--- config.mk ---
export PLATFORM = asap7
export DESIGN_NAME = ps2_line_assembler
export DESIGN_NICKNAME = d
export VERILOG_FILES = /design/src/rtl/ps2_line_assembler_pkg.sv /design/src/rtl/ps2_scancode_to_ascii.sv /design/src/rtl/ps2_line_assembler.sv
export SDC_FILE = /design/constraint.sdc
export NUM_CORES = 1
export LEC_CHECK = 0
export BUFFER_PORTS_ARGS = -buffer_cell BUFx2_ASAP7_75t_R
export CAP_MARGIN = 10
export CORE_MARGIN = 1
export CORE_UTILIZATION = 55
export CORNER = TC
export CTS_CLUSTER_SIZE = 10
export DETAILED_ROUTE_END_ITERATION = 16
export PLACE_DENSITY = 0.8
export SKIP_LAST_GASP = 1
export SLEW_MARGIN = 5
export SYNTH_ARGS = -nofsm -noshare
export SYNTH_HDL_FRONTEND = slang
export SYNTH_SLANG_ARGS = --single-unit
--- constraint.sdc ---
# times in ps, capacitances in fF
create_clock -name clock -period 550 [get_ports clock]
set_input_delay 110 -clock clock [delete_from_list [all_inputs] [get_ports clock]]
set_output_delay 110 -clock clock [all_outputs]
set_load 1 [all_outputs]
--- src/rtl/ps2_line_assembler_pkg.sv ---
// rtl/ps2_line_assembler_pkg.sv - shared scan-code constants and FSM encoding for the PS/2 line assembler
package ps2_line_assembler_pkg;

    localparam logic [7:0] SC_BREAK = 8'hF0;
    localparam logic [7:0] SC_EXT   = 8'hE0;
    localparam logic [7:0] SC_ENTER = 8'h5A;
    localparam logic [7:0] SC_BKSP  = 8'h66;
    localparam logic [7:0] SC_SPACE = 8'h29;

    localparam logic [7:0] ASCII_BLANK = 8'h20;

    typedef enum logic [1:0] {
        S_NORMAL    = 2'd0,
        S_BREAK     = 2'd1,
        S_EXT       = 2'd2,
        S_EXT_BREAK = 2'd3
    } ps2_state_t;

endpackage

--- src/rtl/ps2_scancode_to_ascii.sv ---
// rtl/ps2_scancode_to_ascii.sv - combinational set-2 make code to ASCII translation
module ps2_scancode_to_ascii
    import ps2_line_assembler_pkg::*;
(
    input  logic [7:0] scan_code,
    output logic [7:0] ascii,
    output logic       is_printable,
    output logic       is_enter,
    output logic       is_backspace
);

    always_comb begin
        ascii        = ASCII_BLANK;
        is_printable = 1'b1;
        unique case (scan_code)
            8'h1C: ascii = "A";
            8'h32: ascii = "B";
            8'h21: ascii = "C";
            8'h23: ascii = "D";
            8'h24: ascii = "E";
            8'h2B: ascii = "F";
            8'h34: ascii = "G";
            8'h33: ascii = "H";
            8'h43: ascii = "I";
            8'h3B: ascii = "J";
            8'h42: ascii = "K";
            8'h4B: ascii = "L";
            8'h3A: ascii = "M";
            8'h31: ascii = "N";
            8'h44: ascii = "O";
            8'h4D: ascii = "P";
            8'h15: ascii = "Q";
            8'h2D: ascii = "R";
            8'h1B: ascii = "S";
            8'h2C: ascii = "T";
            8'h3C: ascii = "U";
            8'h2A: ascii = "V";
            8'h1D: ascii = "W";
            8'h22: ascii = "X";
            8'h35: ascii = "Y";
            8'h1A: ascii = "Z";
            8'h45: ascii = "0";
            8'h16: ascii = "1";
            8'h1E: ascii = "2";
            8'h26: ascii = "3";
            8'h25: ascii = "4";
            8'h2E: ascii = "5";
            8'h36: ascii = "6";
            8'h3D: ascii = "7";
            8'h3E: ascii = "8";
            8'h46: ascii = "9";
            SC_SPACE: ascii = ASCII_BLANK;
            default: is_printable = 1'b0;
        endcase
    end

    assign is_enter     = (scan_code == SC_ENTER);
    assign is_backspace = (scan_code == SC_BKSP);

endmodule

--- src/rtl/ps2_line_assembler.sv ---
// rtl/ps2_line_assembler.sv - filters PS/2 scan codes, edits a line buffer and commits it on Enter
module ps2_line_assembler
    import ps2_line_assembler_pkg::*;
#(
    parameter int         MAX_CHARS  = 32,
    parameter logic [7:0] BLANK_CHAR = ASCII_BLANK
) (
    input  logic                             clock,
    input  logic                             resetn,
    input  logic [7:0]                       ps2_key_data,
    input  logic                             ps2_key_pressed,
    output logic [8*MAX_CHARS-1:0]           input_line,
    output logic                             line_ready,
    output logic [8*MAX_CHARS-1:0]           edit_line,
    output logic [$clog2(MAX_CHARS+1)-1:0]   char_count
);

    localparam int CNT_W = $clog2(MAX_CHARS + 1);
    localparam int IDX_W = $clog2(MAX_CHARS);

    ps2_state_t state_q, state_d;

    logic [7:0] line_buf [MAX_CHARS];
    logic [7:0] ascii;
    logic       is_printable;
    logic       is_enter;
    logic       is_backspace;
    logic       do_print, do_bksp, do_enter;
    logic       print_ok, bksp_ok, commit;
    logic [IDX_W-1:0] wr_idx, bk_idx;

    ps2_scancode_to_ascii u_map (
        .scan_code    (ps2_key_data),
        .ascii        (ascii),
        .is_printable (is_printable),
        .is_enter     (is_enter),
        .is_backspace (is_backspace)
    );

    always_ff @(posedge clock or negedge resetn) begin
        if (!resetn) begin
            state_q <= S_NORMAL;
        end else begin
            state_q <= state_d;
        end
    end

    // Break and extended-break states swallow exactly one following byte, whatever it is.
    always_comb begin
        state_d  = state_q;
        do_print = 1'b0;
        do_bksp  = 1'b0;
        do_enter = 1'b0;
        if (ps2_key_pressed) begin
            unique case (state_q)
                S_NORMAL: begin
                    if (ps2_key_data == SC_BREAK) begin
                        state_d = S_BREAK;
                    end else if (ps2_key_data == SC_EXT) begin
                        state_d = S_EXT;
                    end else begin
                        do_print = is_printable;
                        do_bksp  = is_backspace;
                        do_enter = is_enter;
                    end
                end
                S_BREAK: state_d = S_NORMAL;
                S_EXT: begin
                    if (ps2_key_data == SC_BREAK) begin
                        state_d = S_EXT_BREAK;
                    end else begin
                        state_d  = S_NORMAL;
                        do_enter = (ps2_key_data == SC_ENTER);
                    end
                end
                S_EXT_BREAK: state_d = S_NORMAL;
                default: state_d = S_NORMAL;
            endcase
        end
    end

    assign print_ok = do_print && (char_count < CNT_W'(MAX_CHARS));
    assign bksp_ok  = do_bksp && (char_count != '0);
    assign commit   = do_enter && (char_count != '0);
    assign wr_idx   = IDX_W'(char_count);
    assign bk_idx   = IDX_W'(char_count - CNT_W'(1));

    always_ff @(posedge clock or negedge resetn) begin
        if (!resetn) begin
            input_line <= {MAX_CHARS{BLANK_CHAR}};
            line_ready <= 1'b0;
            char_count <= '0;
            for (int k = 0; k < MAX_CHARS; k++) begin
                line_buf[k] <= BLANK_CHAR;
            end
        end else begin
            line_ready <= 1'b0;
            if (commit) begin
                input_line <= edit_line;
                line_ready <= 1'b1;
                char_count <= '0;
                for (int k = 0; k < MAX_CHARS; k++) begin
                    line_buf[k] <= BLANK_CHAR;
                end
            end else if (print_ok) begin
                line_buf[wr_idx] <= ascii;
                char_count       <= char_count + CNT_W'(1);
            end else if (bksp_ok) begin
                line_buf[bk_idx] <= BLANK_CHAR;
                char_count       <= char_count - CNT_W'(1);
            end
        end
    end

    // Char 0 sits in the most significant byte so the line reads left to right.
    always_comb begin
        edit_line = '0;
        for (int k = 0; k < MAX_CHARS; k++) begin
            edit_line[8*(MAX_CHARS-1-k) +: 8] = line_buf[k];
        end
    end

endmodule

-- Word-level counts from Yosys, hierarchy flattened
Index checks and enable logic that the tools add are counted.
- input bits: 11
- logic and storage cells: 135
- flip-flop bits (word level): 521
- output and inout port bits: 519
- bitwise logic cells: 5
- equality and inequality tests: 45
- add/subtract/negate cells: 2
- muxes and demuxes: 31
- reductions and logical operators: 11
- $lt $le $gt $ge: 5
- operators by type and width (cell ; count):
    256-bit 2-to-1 mux ; 3
    256-bit bitwise mux ; 1
    7-bit case mux with 36 select lines ; 1
    224-bit bitwise AND ; 1
    224-bit inverter ; 1
    8-bit by 6-bit == test with 1-bit output (second input constant) ; 23
    8-bit demux with 5-bit select ; 2
    8-bit by 7-bit == test with 1-bit output (second input constant) ; 9
    8-bit by 5-bit == test with 1-bit output (second input constant) ; 7
    37-bit OR reduction ; 1
    32-bit bitwise OR ; 1
    6-bit 2-to-1 mux ; 3
    8-bit == test (second input constant) ; 2
    8-bit 2-to-1 mux ; 2
    1-bit 2-to-1 mux ; 14
    6-bit greater-or-equal comparator (second input constant) ; 2
    6-bit by 1-bit < comparator with 1-bit output (second input constant) ; 2
    5-bit inverter with 6-bit output ; 2
    6-bit by 1-bit adder with 6-bit output (second input constant) ; 1
    6-bit < comparator (second input constant) ; 1
    2-bit 2-to-1 mux ; 3
    2-bit case mux with 3 select lines ; 1
    6-bit nonzero test ; 1
    6-bit by 1-bit subtractor with 6-bit output (second input constant) ; 1
    9 further kinds ; 14

-- Longest topological paths before layout
Gate-level depths: netlist of run 1.
- depth in word-level cells: 11
- mapped depth: 13
- mapped depth without buffers: 9

-- By module
From an unflattened synthesis of run 1, not the netlist that was laid out.
- cells, all modules: 2421
- area total of the unflattened synthesis: 359.732 um^2
- by module, submodules not included (module ; cells an instance ; seq. area each (um^2) ; area an instance (um^2) ; times used):
    ps2_line_assembler ; 2319 ; 197.501 ; 349.658 ; 1
    ps2_scancode_to_ascii ; 102 ; 0.000 ; 10.075 ; 1

-- Worst setup path before layout of run 1
Ideal clock, no wire load.
- path type: input -> register
- start: in ps2_key_data[5]
- end: reg line_buf (netlist bit edit_line[103])
- buffers on the path: 4
- library setup time: 26.5 ps
- path slack: 68.4 ps
- data required time: 523.5 ps
- cell stages on the path: 11
- arrival: 455.1 ps
- cells stage by stage: BUFx3 > AND2x2 > AND2x2 > AO222x2 > OR3x2 > OR3x1 > OA21x2 > BUFx6f > BUFx3 > BUFx3 > AOI21x1
- longest elaborated chain between the ends: 10
- elaborated cells between the ends (all ways): 62
- classes of those cells: 41 x eq/ne; 16 x mux; 5 x reduce/logical
- RTL lines (item ; line ; source):
    start, declared ; ps2_line_assembler.sv:10 ; input logic [7:0] ps2_key_data,
    8-bit by 5-bit == test with 1-bit output, or another cell as far along ; ps2_scancode_to_ascii.sv:15 ; unique case (scan_code)
    37-bit OR reduction (no line) ; n/a ;
    1-bit 2-to-1 mux ; ps2_scancode_to_ascii.sv:15 ;
    1-bit 2-to-1 mux ; ps2_line_assembler.sv:59 ; end else if (ps2_key_data == SC_EXT) begin
    1-bit 2-to-1 mux ; ps2_line_assembler.sv:57 ; if (ps2_key_data == SC_BREAK) begin
    1-bit 2-to-1 mux ; ps2_line_assembler.sv:55 ; unique case (state_q)
    1-bit 2-to-1 mux ; ps2_line_assembler.sv:54 ; if (ps2_key_pressed) begin
    1-bit logical AND ; ps2_line_assembler.sv:82 ; assign print_ok = do_print && (char_count < CNT_W'(MAX_CHARS));
    256-bit 2-to-1 mux ; ps2_line_assembler.sv:105 ; end else if (print_ok) begin
    256-bit 2-to-1 mux ; ps2_line_assembler.sv:98 ; if (commit) begin
    end signal, assigned by index ; ps2_line_assembler.sv:106 ; line_buf[wr_idx] <= ascii;
    end, declared ; ps2_line_assembler.sv:23 ; logic [7:0] line_buf [MAX_CHARS];
Parallel ways exist; a longest one is shown, timed or not.
A chain may end at the register's enable or synchronous reset.

-- Final worst setup path of run 1
- start: reg char_count[3]
- end: reg line_buf (netlist bit edit_line[124])
- longest elaborated chain between the ends: 11
- elaborated cells between the ends (all ways): 25
- classes of those cells: 1 x add/sub; 5 x order compare; 8 x mux; 4 x bitwise; 7 x reduce/logical
- RTL lines (item ; line ; source):
    start, declared ; ps2_line_assembler.sv:15 ; output logic [$clog2(MAX_CHARS+1)-1:0] char_count
    start signal, assigned ; ps2_line_assembler.sv:107 ; char_count <= char_count + CNT_W'(1);
    start signal, assigned ; ps2_line_assembler.sv:110 ; char_count <= char_count - CNT_W'(1);
    6-bit by 1-bit subtractor with 6-bit output ; n/a ;
    5-bit inverter with 6-bit output (not written as such) ; ps2_line_assembler.sv:109 ; line_buf[bk_idx] <= BLANK_CHAR;
    6-bit greater-or-equal comparator (not written as such) or 6-bit by 1-bit < comparator with 1-bit output (tied branches) ; ps2_line_assembler.sv:109 ;
    1-bit logical AND (not written as such) ; ps2_line_assembler.sv:109 ;
    8-bit 2-to-1 mux (not written as such) ; ps2_line_assembler.sv:109 ;
    8-bit demux with 5-bit select ; ps2_line_assembler.sv:109 ;
    224-bit inverter (no line) ; n/a ;
    224-bit bitwise AND (no line) ; n/a ;
    256-bit 2-to-1 mux ; ps2_line_assembler.sv:108 ; end else if (bksp_ok) begin
    256-bit 2-to-1 mux ; ps2_line_assembler.sv:105 ;
    256-bit 2-to-1 mux ; ps2_line_assembler.sv:98 ;
Parallel ways exist; a longest one is shown, timed or not. The select of a mux whose other input is x is not followed.

==> results of run 1 <==
-- metrics by stage --
stage | instance area [um^2] | cells | setup WS [ps]
floorplan | 420 | 3351 | 68.4
global placement | 462 | 4033 | -9.61
detailed placement | 462 | 4033 | -13.8
CTS | 481 | 4096 | 53.5
global route | 481 | 4097 | 39.4
finish | 481 | 4097 | 45.8
-- Yosys cell counts, drive strengths merged (36+ instances only) --
cell type	count	area, um^2
INV	588	25.7
OA21	304	31.0
OR2	264	23.1
AO21	259	22.7
AO222	145	25.4
NOR2	202	17.7
AND2	67	5.92
OR3	43	3.79
AND3	43	3.76
DFFASRHQN	521	198
AOI21	36	4.20
BUF	193	14.9
-- final cells by class --
| type | instances | area, um^2 | share of cell area |
|---|---|---|---|
| Sequential cell | 521 | 198 | 0.411 |
| Multi-Input combinational cell | 1528 | 159 | 0.331 |
| Timing Repair Buffer | 628 | 49.4 | 0.103 |
| Inverter | 588 | 25.7 | 0.0536 |
| Tie cell | 521 | 22.8 | 0.0474 |
| Clock buffer | 59 | 17.9 | 0.0373 |
| Tap cell | 248 | 7.23 | 0.0150 |
| Clock inverter | 4 | 0.991 | 0.00206 |
-- sequential cells by signal (all words and copies together), names as in the netlist --
| name | count |
|---|---|
| char_count | 6 |
| state_q | 2 |
| input_line | 256 |
| edit_line | 256 |
| line_ready | 1 |
-- worst min path at each step --
stage,slack [ps],end,startpoint
2_1_floorplan,54,edit_line[127],edit_line[127]
3_3_place_gp,55,edit_line[71],edit_line[71]
3_5_place_dp,56,edit_line[119],edit_line[119]
4_1_cts,2,input_line[177],resetn
5_1_grt,17,input_line[182],resetn
6_report,22,input_line[182],resetn
-- report_power, final --
group	internal, mW	switching, mW	total (mW)
sequential	0.939	0.0705	1.01
combinational	0.344	0.425	0.769
clock	0.697	0.454	1.15
total	1.98	0.949	2.93
-- worst max-delay path, delay by kind of cell (launching register included) --
kind	cells	cell delay, ps
flip-flops	1	87
AO/OA/AOI/OAI	2	93
AND/OR/NAND/NOR	6	251
buffers and inverters	1	38
-- layer usage --
metal  wire [um]  vias up  GRT usage
M2          3500    17182      0.368
M1             -    10806          -
M5           404        0     0.0338
M4          1710      425     0.0421
M7             0        -          0
M3          5190     2952      0.302
M6             0        0          0
-- cells by family after synthesis --
group | Yosys count | synth area share
compound gates | 844 | 0.246
xor+xnor | 1 | 0.000404
buf+inv | 781 | 0.102
flops | 521 | 0.497
other cells | 1 | 0.000110
simple gates | 683 | 0.154
-- repair_timing --
| action | CTS | global route |
|---|---|---|
| setup buffers | 0 | 0 |
| hold endpoints to repair | 0 | 3 |
| hold buffers | 0 | 1 |
| endpoints found under the setup margin | 0 | 0 |
==> summary.md, run 1 <==
| Metric | Value |
|---|---|
| Die W | `28.9 um` |
| Cell Area, Synth | `between 300 and 400 um^2` |
| Top Ports | `530` |
| Endpoints failing setup | `0` |
| DP HPWL | `7460 um` |
| Fin Setup TNS | `0 ps` |
| Crit path top cell by count | `AND5x1` |
| Pwr per Cell Area | `6100 nW/um^2` |
| Slew Limit Fails | `between 40 and 50` |
| Peak Freq | `between 1.5 and 2 GHz` |
| Critical Path AT | `roughly 600 ps` |
| Die footprint | `834 um^2` |
| CTS Sinks | `521` |
| CP startpoint kind | `register` |
| Max_cap viols | `0` |
| Maximum vdd drop | `between 3 and 4 mV` |
| Post-layout util | `0.670` |
| Sequential area share after synthesis | `0.497` |
| Drt drc | `0` |
| Static Leak | `approximately 410 nW` |
| Origin of the worst setup path | `char_count[3]` |
| Fin crit share | `0.917` |
| RePlAce Congestion | `between 0.5 and 0.6` |
| Most common cell after layout, fill and taps aside | `INVx1` |
| Area added between synthesis and finish | `21.0%` |
| RSZ-0062 raised after global routing | `no` |
| H-tree Lvls | `2` |
| First-pass GRT wire length | `~16000 um` |
| Die Y | `between 20 and 30 um` |
| CP required | `between 600 and 700 ps` |
| Failing checks | `max-slew violations` |
| R2r setup slk | `between 40 and 50 ps` |
| CTS tree | `built` |
| Final Power | `between 2 and 3 mW` |
| Synth warnings | `1` |
| CP Cell Sequence | `AND5x1, NAND2x1, AND5x1, OR2x2, OR4x1, OA21x2, BUFx6f, AND2x4, AO222x2` |
| Std cell rows | `99` |
| Minimum clock period | `slightly above 500 ps` |
| R2R Path End | `edit_line[124]` |
| Clk root buf | `BUFx8` |
| Most frequent cells in the layout | `INVx1 (586), BUFx2 (530), DFFASRHQNx1 (521), TIEHIx1 (521), OA21x2 (304)` |
| Number of global-route vias before repair | `~27000` |
| CP peak stage delay | `slightly below 90 ps` |
| Share of cells above drive strength 1 | `0.388` |
| Slew margin rel. | `-0.195` |
| Total track usage | `0.151` |
| Largest net degree at the start of global routing | `approximately 120` |
| CTS max path bufs | `3` |
| Initial Util | `0.554` |
| Synth Flop Type | `DFFASRHQNx1` |
| Setup Skew | `about 12 ps` |
| # port buffers | `529` |
| Vias per inst | `7.66` |
| Netlist cell types | `38` |
| Fill count | `approximately 3700` |
| Slowest CP cell | `DFFASRHQNx1` |
| Fin Hold WS | `~22 ps` |
| DRT Pass-1 Iters | `4` |
| Final hold violations | `0` |
| Syn_area_per_cell | `approximately 0.14 um^2` |
| #FFs+latches synth | `521` |
| Fin nets | `slightly below 4000` |
| Drt wl/cell | `between 2 and 3 um` |
| Post-synth ARST share | `1.00` |
| Routed via count | `31365` |
| Post-CTS Resized | `0` |
| Ant diodes | `0` |
| Gate Count Post-Synth | `roughly 2800` |
| Hold crit path type | `primary input to asynchronous set/reset pin` |
| Status | `finished, violations left` |
| Detailed Route WL | `10800 um` |
| CTS Buf Count | `58` |
| Slew @ Worst Pin | `between 300 and 400 ps` |
| CP Max Fanout | `28` |
| Routed Antenna Nets | `0` |
| Reg2Reg Depth | `9` |
| Crit path capture | `edit_line[124]` |
| Clock Latency Late Sink | `107 ps` |
| Initial DRC Count | `858` |
| CTS clk-pin slew, worst paths | `12 ps` |
| Worst setup path category | `register to register` |
| Core area | `between 700 and 800 um^2` |
| Worst r2r src | `char_count[3]` |
| Worst Setup End Kind | `register` |
| Grt ovf | `0` |
No activity file was read; power rests on OpenSTA's default activity.
==> run 2, diff against run 1 <==
--- a/config.mk
+++ b/config.mk
@@ -7,7 +7,7 @@
 export LEC_CHECK = 0
 export BUFFER_PORTS_ARGS = -buffer_cell BUFx2_ASAP7_75t_R
 export CAP_MARGIN = 10
-export CORE_MARGIN = 1
+export CORE_MARGIN = 2
 export CORE_UTILIZATION = 55
 export CORNER = TC
 export CTS_CLUSTER_SIZE = 10
==> constraint.sdc (replaced) <==
# times in ps, capacitances in fF
create_clock -name clock -period 550 [get_ports clock]
set_input_delay 27.5 -clock clock [delete_from_list [all_inputs] [get_ports clock]]
set_output_delay 27.5 -clock clock [all_outputs]
set_load 1 [all_outputs]
==> run 2 against run 1 <==
  * The run ends with negative hold slack, max-slew violations, negative setup slack unresolved
  * Via count up 0.17%
  * Global-route usage fell by 1.4 points
  * Largest cell class unchanged
  * Sequential power about the same
  * Critical endpoint is now edit_line[133]
  * Combinational power hardly changed
==> summary.md, run 2 (synthesis gave the netlist of run 1 again) <==
| Metric | Value |
|---|---|
| Status | `finished, violations left` |
| Failing checks | `negative hold slack, max-slew violations, negative setup slack` |
| Slew Limit Fails | `57` |
| Die Y | `~31 um` |
| Minimum clock period | `roughly 570 ps` |
| Peak Freq | `around 1.8 GHz` |
| Setup Skew | `9.99 ps` |
| CTS max path bufs | `3` |
| Hold crit path type | `primary input to asynchronous set/reset pin` |
| Drt wl/cell | `about 2.8 um` |
| Detailed Route WL | `between 10000 and 15000 um` |
| Worst Setup End Kind | `register` |
| Initial DRC Count | `a little over 1000` |
| DP HPWL | `about 7700 um` |
| Combinational share of power | `0.260` |
| First-pass GRT wire length | `approximately 17000 um` |
| Int Power | `roughly 2 mW` |
| Core area | `roughly 710 um^2` |
| H-tree Lvls | `2` |
| CP required | `around 640 ps` |
| DRT Pass-1 Iters | `4` |
| CTS tree | `built` |
| Slowest CP cell | `DFFASRHQNx1` |
| Routed Antenna Nets | `0` |
| Std cell rows | `a little under 100` |
| Total track usage | `0.137` |
| Slew margin rel. | `-0.148` |
| Die W | `30.9 um` |
| RSZ-0062 raised after global routing | `no` |
| CTS Sinks | `between 500 and 600` |
| Die footprint | `between 900 and 1000 um^2` |
| Initial Util | `0.560` |
| CP startpoint kind | `register` |
| Placed cell area | `about 460 um^2` |
| Fin nets | `roughly 3800` |
| Fin Hold WS | `-0.160 ps` |
| Sequential fraction of design power | `0.342` |
| Critical Path AT | `660 ps` |
| CP peak stage delay | `approximately 80 ps` |
| CP Max Fanout | `120` |
| Drt drc | `0` |
| Most common cell after layout, fill and taps aside | `INVx1` |
| Vias per inst | `7.76` |
| Final worst slack | `-20.8 ps` |
| Static Leak | `roughly 400 nW` |
| Max_cap viols | `0` |
| Switch share | `0.322` |
| CTS Buf Count | `slightly below 60` |
| CP Cell Sequence | `AND5x1, NAND2x1, AND5x1, NOR2x1, NAND2x1, OAI21x1, BUFx24, AO21x2, OR4x1, AND2x2` |
| Ant diodes | `0` |
| CTS clk-pin slew, worst paths | `11 ps` |
| Worst setup path category | `register to register` |
| Clk root buf | `BUFx8` |
| Clock Latency Late Sink | `103 ps` |
| Number of global-route vias before repair | `26961` |
| Final hold violations | `1` |
| # port buffers | `around 530` |
| P_sw | `around 950 uW` |
| Area added between synthesis and finish | `20.0%` |
| Top Ports | `530` |
| Grt ovf | `0` |
| Maximum vdd drop | `about 3.4 mV` |
| RePlAce Congestion | `a little under 0.6` |
| Routed via count | `roughly 31000` |
| Share of cells above drive strength 1 | `0.382` |
| Most frequent cells in the layout | `INVx1 (586), BUFx2 (539), DFFASRHQNx1 (521), TIEHIx1 (521), OA21x2 (304)` |
| Clk network pwr share | `0.398` |
| Slew @ Worst Pin | `367 ps` |
| Pwr per Cell Area | `slightly above 6000 nW/um^2` |
| Largest net degree at the start of global routing | `approximately 120` |
| Dpl ws | `58.8 ps` |
| Fin crit share | `1.04` |
| Endpoints failing setup | `27` |
| Final Cell Area | `around 480 um^2` |
-- run 2: cell types whose count changed in the layout (fill, tap and decap cells not counted), sizes merged --
cell,before,now
BUF,687,646
CKINVDC,2,1
INV,590,588
-- run 2: worst paths after layout --
kind / from / to / slack (ps) / cells after the start
worst max-delay path: char_count[4] / edit_line[133] / -21 / 10
worst min-delay path: resetn / input_line[178] / -0.2 / 5
worst max register to register: char_count[4] / edit_line[133] / -21 / 10
worst min register to register: edit_line[247] / edit_line[247] / 55 / 1
max in group asynchronous: resetn / edit_line[133] / 408 / 5
min in group clock: ps2_key_data[4] / state_q[0] / 10 / 5
-- run 2: cell type report --
| type | count | area [um^2] |
|---|---|---|
| tie cells | 521 | 22.8 |
| fillers | 3622 | 232 |
| clock buffers | 62 | 18.9 |
| well taps | 246 | 7.17 |
| repair buffers | 584 | 45.2 |
| inverters | 588 | 25.7 |
| flip-flops and latches | 521 | 198 |
| clock inverters | 1 | 0.321 |
| multi-input cells | 1528 | 159 |
-- run 2: power by group through the flow --
stage               clock network, mW  registers (mW)  logic (mW)
floorplan                           0            1.01       0.504
global placement                    0            1.02       0.756
detailed placement                  0            1.02       0.761
CTS                              1.17            1.01       0.766
global route                     1.21            1.01       0.806
finish                           1.17            1.01       0.768
-- run 2: layer usage --
| metal | up-vias | part of all wire | track usage | wire length [um] |
|---|---|---|---|---|
| M5 | 2 | 0.036 | 0.0293 | 414 |
| M4 | 476 | 0.18 | 0.0574 | 2030 |
| M6 | 0 | 0 | 0 | 0 |
| M2 | 16959 | 0.31 | 0.320 | 3580 |
| M1 | 10717 | - | - | - |
| M7 | - | 0 | 0 | 0 |
| M3 | 3264 | 0.47 | 0.268 | 5400 |
-- run 2: timing repair --
action / in CTS / in global routing
setup buffers: 0 / 3
endpoints found under the setup margin: 0 / 1
hold endpoints to repair: 86 / 0
hold buffers: 11 / 0
-- run 2: per-stage QoR --
stage / hold WS (ps) / std cells / power (mW) / TNS (ps) / utilization
6_report: -0.160 / 4051 / 2.95 / -85.7 / 0.673
5_1_grt: 3.38 / 4051 / 3.03 / 0 / 0.673
4_1_cts: 1.41 / 4048 / 2.95 / 0 / 0.672
3_5_place_dp: 45.2 / 3974 / 1.78 / 0 / 0.644
3_3_place_gp: 51.9 / 3974 / 1.78 / 0 / 0.644
2_1_floorplan: 0.832 / 3351 / 1.52 / 0 / -
-- run 2: critical path: cells and delay by family, from the launching register on --
| kind | cells | cell delay, ps |
|---|---|---|
| buf+inv | 1 | 38 |
| simple gates | 7 | 234 |
| flops | 1 | 79 |
| compound gates | 2 | 102 |
==> run 3, diff against run 2 <==
--- a/config.mk
+++ b/config.mk
@@ -13,6 +13,7 @@
 export CTS_CLUSTER_SIZE = 10
 export DETAILED_ROUTE_END_ITERATION = 16
 export PLACE_DENSITY = 0.8
+export SETUP_SLACK_MARGIN = 5.0
 export SKIP_LAST_GASP = 1
 export SLEW_MARGIN = 5
 export SYNTH_ARGS = -nofsm -noshare
==> run 3 against run 2 <==
  * Largest power group unchanged
  * Critical path type unchanged
  * Final area about the same
  * Wire length is essentially flat
  * The flow finishes with violations (negative hold slack, max-slew violations)
  * Core utilization is essentially flat
==> summary.md, run 3 (synthesis gave the netlist of run 1 again) <==
| Metric | Value |
|---|---|
| Clk root buf | `BUFx8` |
| Hold crit path type | `primary input to asynchronous set/reset pin` |
| CP required | `about 640 ps` |
| Endpoints failing setup | `0` |
| Initial Util | `0.560` |
| Sequential fraction of design power | `0.342` |
| Static Leak | `roughly 400 nW` |
| Fin Setup TNS | `0 ps` |
| CTS max path bufs | `3` |
| Placed cell area | `456 um^2` |
| Layout Cells excl Fill | `slightly above 4000` |
| Slowest CP cell | `DFFASRHQNx1` |
| First-pass GRT wire length | `about 17000 um` |
| Die Y | `30.9 um` |
| DRT Pass-1 Iters | `5` |
| Initial DRC Count | `around 1000` |
| Grt ovf | `0` |
| Max_cap viols | `0` |
| Total track usage | `0.137` |
| Fin Hold WS | `-0.186 ps` |
| Fin nets | `around 3800` |
| DP HPWL | `7740 um` |
| Dpl ws | `58.8 ps` |
| Detailed Route WL | `about 11000 um` |
| Top Ports | `530` |
| P_sw | `around 950 uW` |
| Slew @ Worst Pin | `between 300 and 400 ps` |
| Clock Latency Late Sink | `104 ps` |
| Share of cells above drive strength 1 | `0.382` |
| Clk network pwr share | `0.397` |
| Largest net degree at the start of global routing | `around 120` |
| Critical Path AT | `approximately 630 ps` |
| Area added between synthesis and finish | `20.1%` |
| Final hold violations | `1` |
| Setup Skew | `between 10 and 15 ps` |
| Drt wl/cell | `between 2 and 3 um` |
| CTS Buf Count | `a little under 60` |
| CP Max Fanout | `120` |
| Std cell rows | `between 90 and 100` |
| Reg area | `198 um^2` |
| Die W | `approximately 30 um` |
| Slew Limit Fails | `30` |
| H-tree Lvls | `2` |
| Combinational share of power | `0.260` |
| Most common cell after layout, fill and taps aside | `INVx1` |
| Maximum vdd drop | `3.39 mV` |
| CTS tree | `built` |
| Fill count | `around 3600` |
| Number of global-route vias before repair | `26961` |
| Int Power | `2.00 mW` |
| CTS clk-pin slew, worst paths | `12 ps` |
| Routed Antenna Nets | `0` |
| Final Cell Area | `roughly 480 um^2` |
| Switch share | `0.322` |
| Crit path top cell by count | `AND5x1` |
| # port buffers | `529` |
| Peak Freq | `1.84 GHz` |
| Vias per inst | `7.75` |
| RSZ-0062 raised after global routing | `no` |
| Worst Setup End Kind | `register` |
| Final worst slack | `7.49 ps` |
| Drt drc | `0` |
| CP startpoint kind | `register` |
| Placed cell count | `around 4000` |
| Fin crit share | `0.986` |
| CP peak stage delay | `78 ps` |
| Ant diodes | `0` |
| Slew margin rel. | `-0.0483` |
| Minimum clock period | `~540 ps` |
| Most frequent cells in the layout | `INVx1 (586), BUFx2 (539), DFFASRHQNx1 (521), TIEHIx1 (521), OA21x2 (304)` |
| CP Cell Sequence | `AND5x1, NAND2x2, AND5x1, NOR2x1, NAND2x1, OAI21x1, BUFx24, AO21x2, OR4x1, AND2x2` |
| RePlAce Congestion | `between 0.5 and 0.6` |
| Pwr per Cell Area | `roughly 6200 nW/um^2` |
| CTS Sinks | `around 520` |
| Routed via count | `about 31000` |
| Worst setup path category | `register to register` |
| Status | `finished, violations left` |
| Failing checks | `negative hold slack, max-slew violations` |
| Post-layout util | `0.673` |
| Core area | `709 um^2` |
| Die footprint | `approximately 950 um^2` |
| Area of the multi-input gates | `between 150 and 200 um^2` |
[run 3: cell count changes in the layout (fill, tap and decap cells not counted), sizes merged]
| cell | delta |
|---|---|
| BUF | +2 |
[run 3: layout make-up]
| type | count | share of cell area |
|---|---|---|
| inverters | 588 | 0.0540 |
| tie cells | 521 | 0.0478 |
| clock inverters | 1 | 0.000673 |
| multi-input cells | 1528 | 0.334 |
| well taps | 246 | 0.0150 |
| flip-flops and latches | 521 | 0.414 |
| repair buffers | 586 | 0.0952 |
| clock buffers | 62 | 0.0396 |
[run 3: path summary, 6_finish.rpt]
kind / slack, ps / to / cells past startpoint / start
setup reg to reg: 7 / edit_line[133] / 10 / char_count[3]
max in group asynchronous: 414 / edit_line[133] / 5 / resetn
min in group clock: 10 / line_ready / 5 / ps2_key_data[7]
hold reg to reg: 55 / edit_line[247] / 1 / edit_line[247]
hold / removal: -0.2 / input_line[178] / 5 / resetn
setup / recovery: 7 / edit_line[133] / 10 / char_count[3]
[run 3: layer usage]
layer | GRT usage | wire (um)
M2 | 0.320 | 3570
M3 | 0.268 | 5420
M4 | 0.0574 | 2020
M5 | 0.0293 | 409
M6 | 0 | 0
M7 | 0 | 0
[run 3: metrics by stage]
stage	total power, mW	hold WS, ps
final	2.95	-0.186
after detailed placement	1.78	45.2
after CTS	2.95	1.41
after global placement	1.78	51.9
after floorplan	1.52	0.832
after global routing	3.03	3.38
[run 3: worst max-delay path: cells and delay by family (launching register included)]
| kind | cells | cell delay [ps] |
|---|---|---|
| AOI/OAI and AO/OA | 2 | 98 |
| buffers and inverters | 1 | 38 |
| DFF | 1 | 78 |
| and+or+nand+nor | 7 | 224 |
[run 3: timing repair]
| item | 4_1_cts | 5_1_grt |
|---|---|---|
| setup endpoints to repair | 0 | 2 |
| hold buffers | 11 | 0 |
| setup buffers | 0 | 5 |
| hold endpoints to repair | 86 | 0 |
[run 3: power groups by stage]
stage,Clock (mW),Sequential [mW],Combinational [mW]
2_1_floorplan,0,1.01,0.504
3_3_place_gp,0,1.02,0.756
3_5_place_dp,0,1.02,0.761
4_1_cts,1.17,1.01,0.766
5_1_grt,1.21,1.01,0.806
6_report,1.17,1.01,0.768
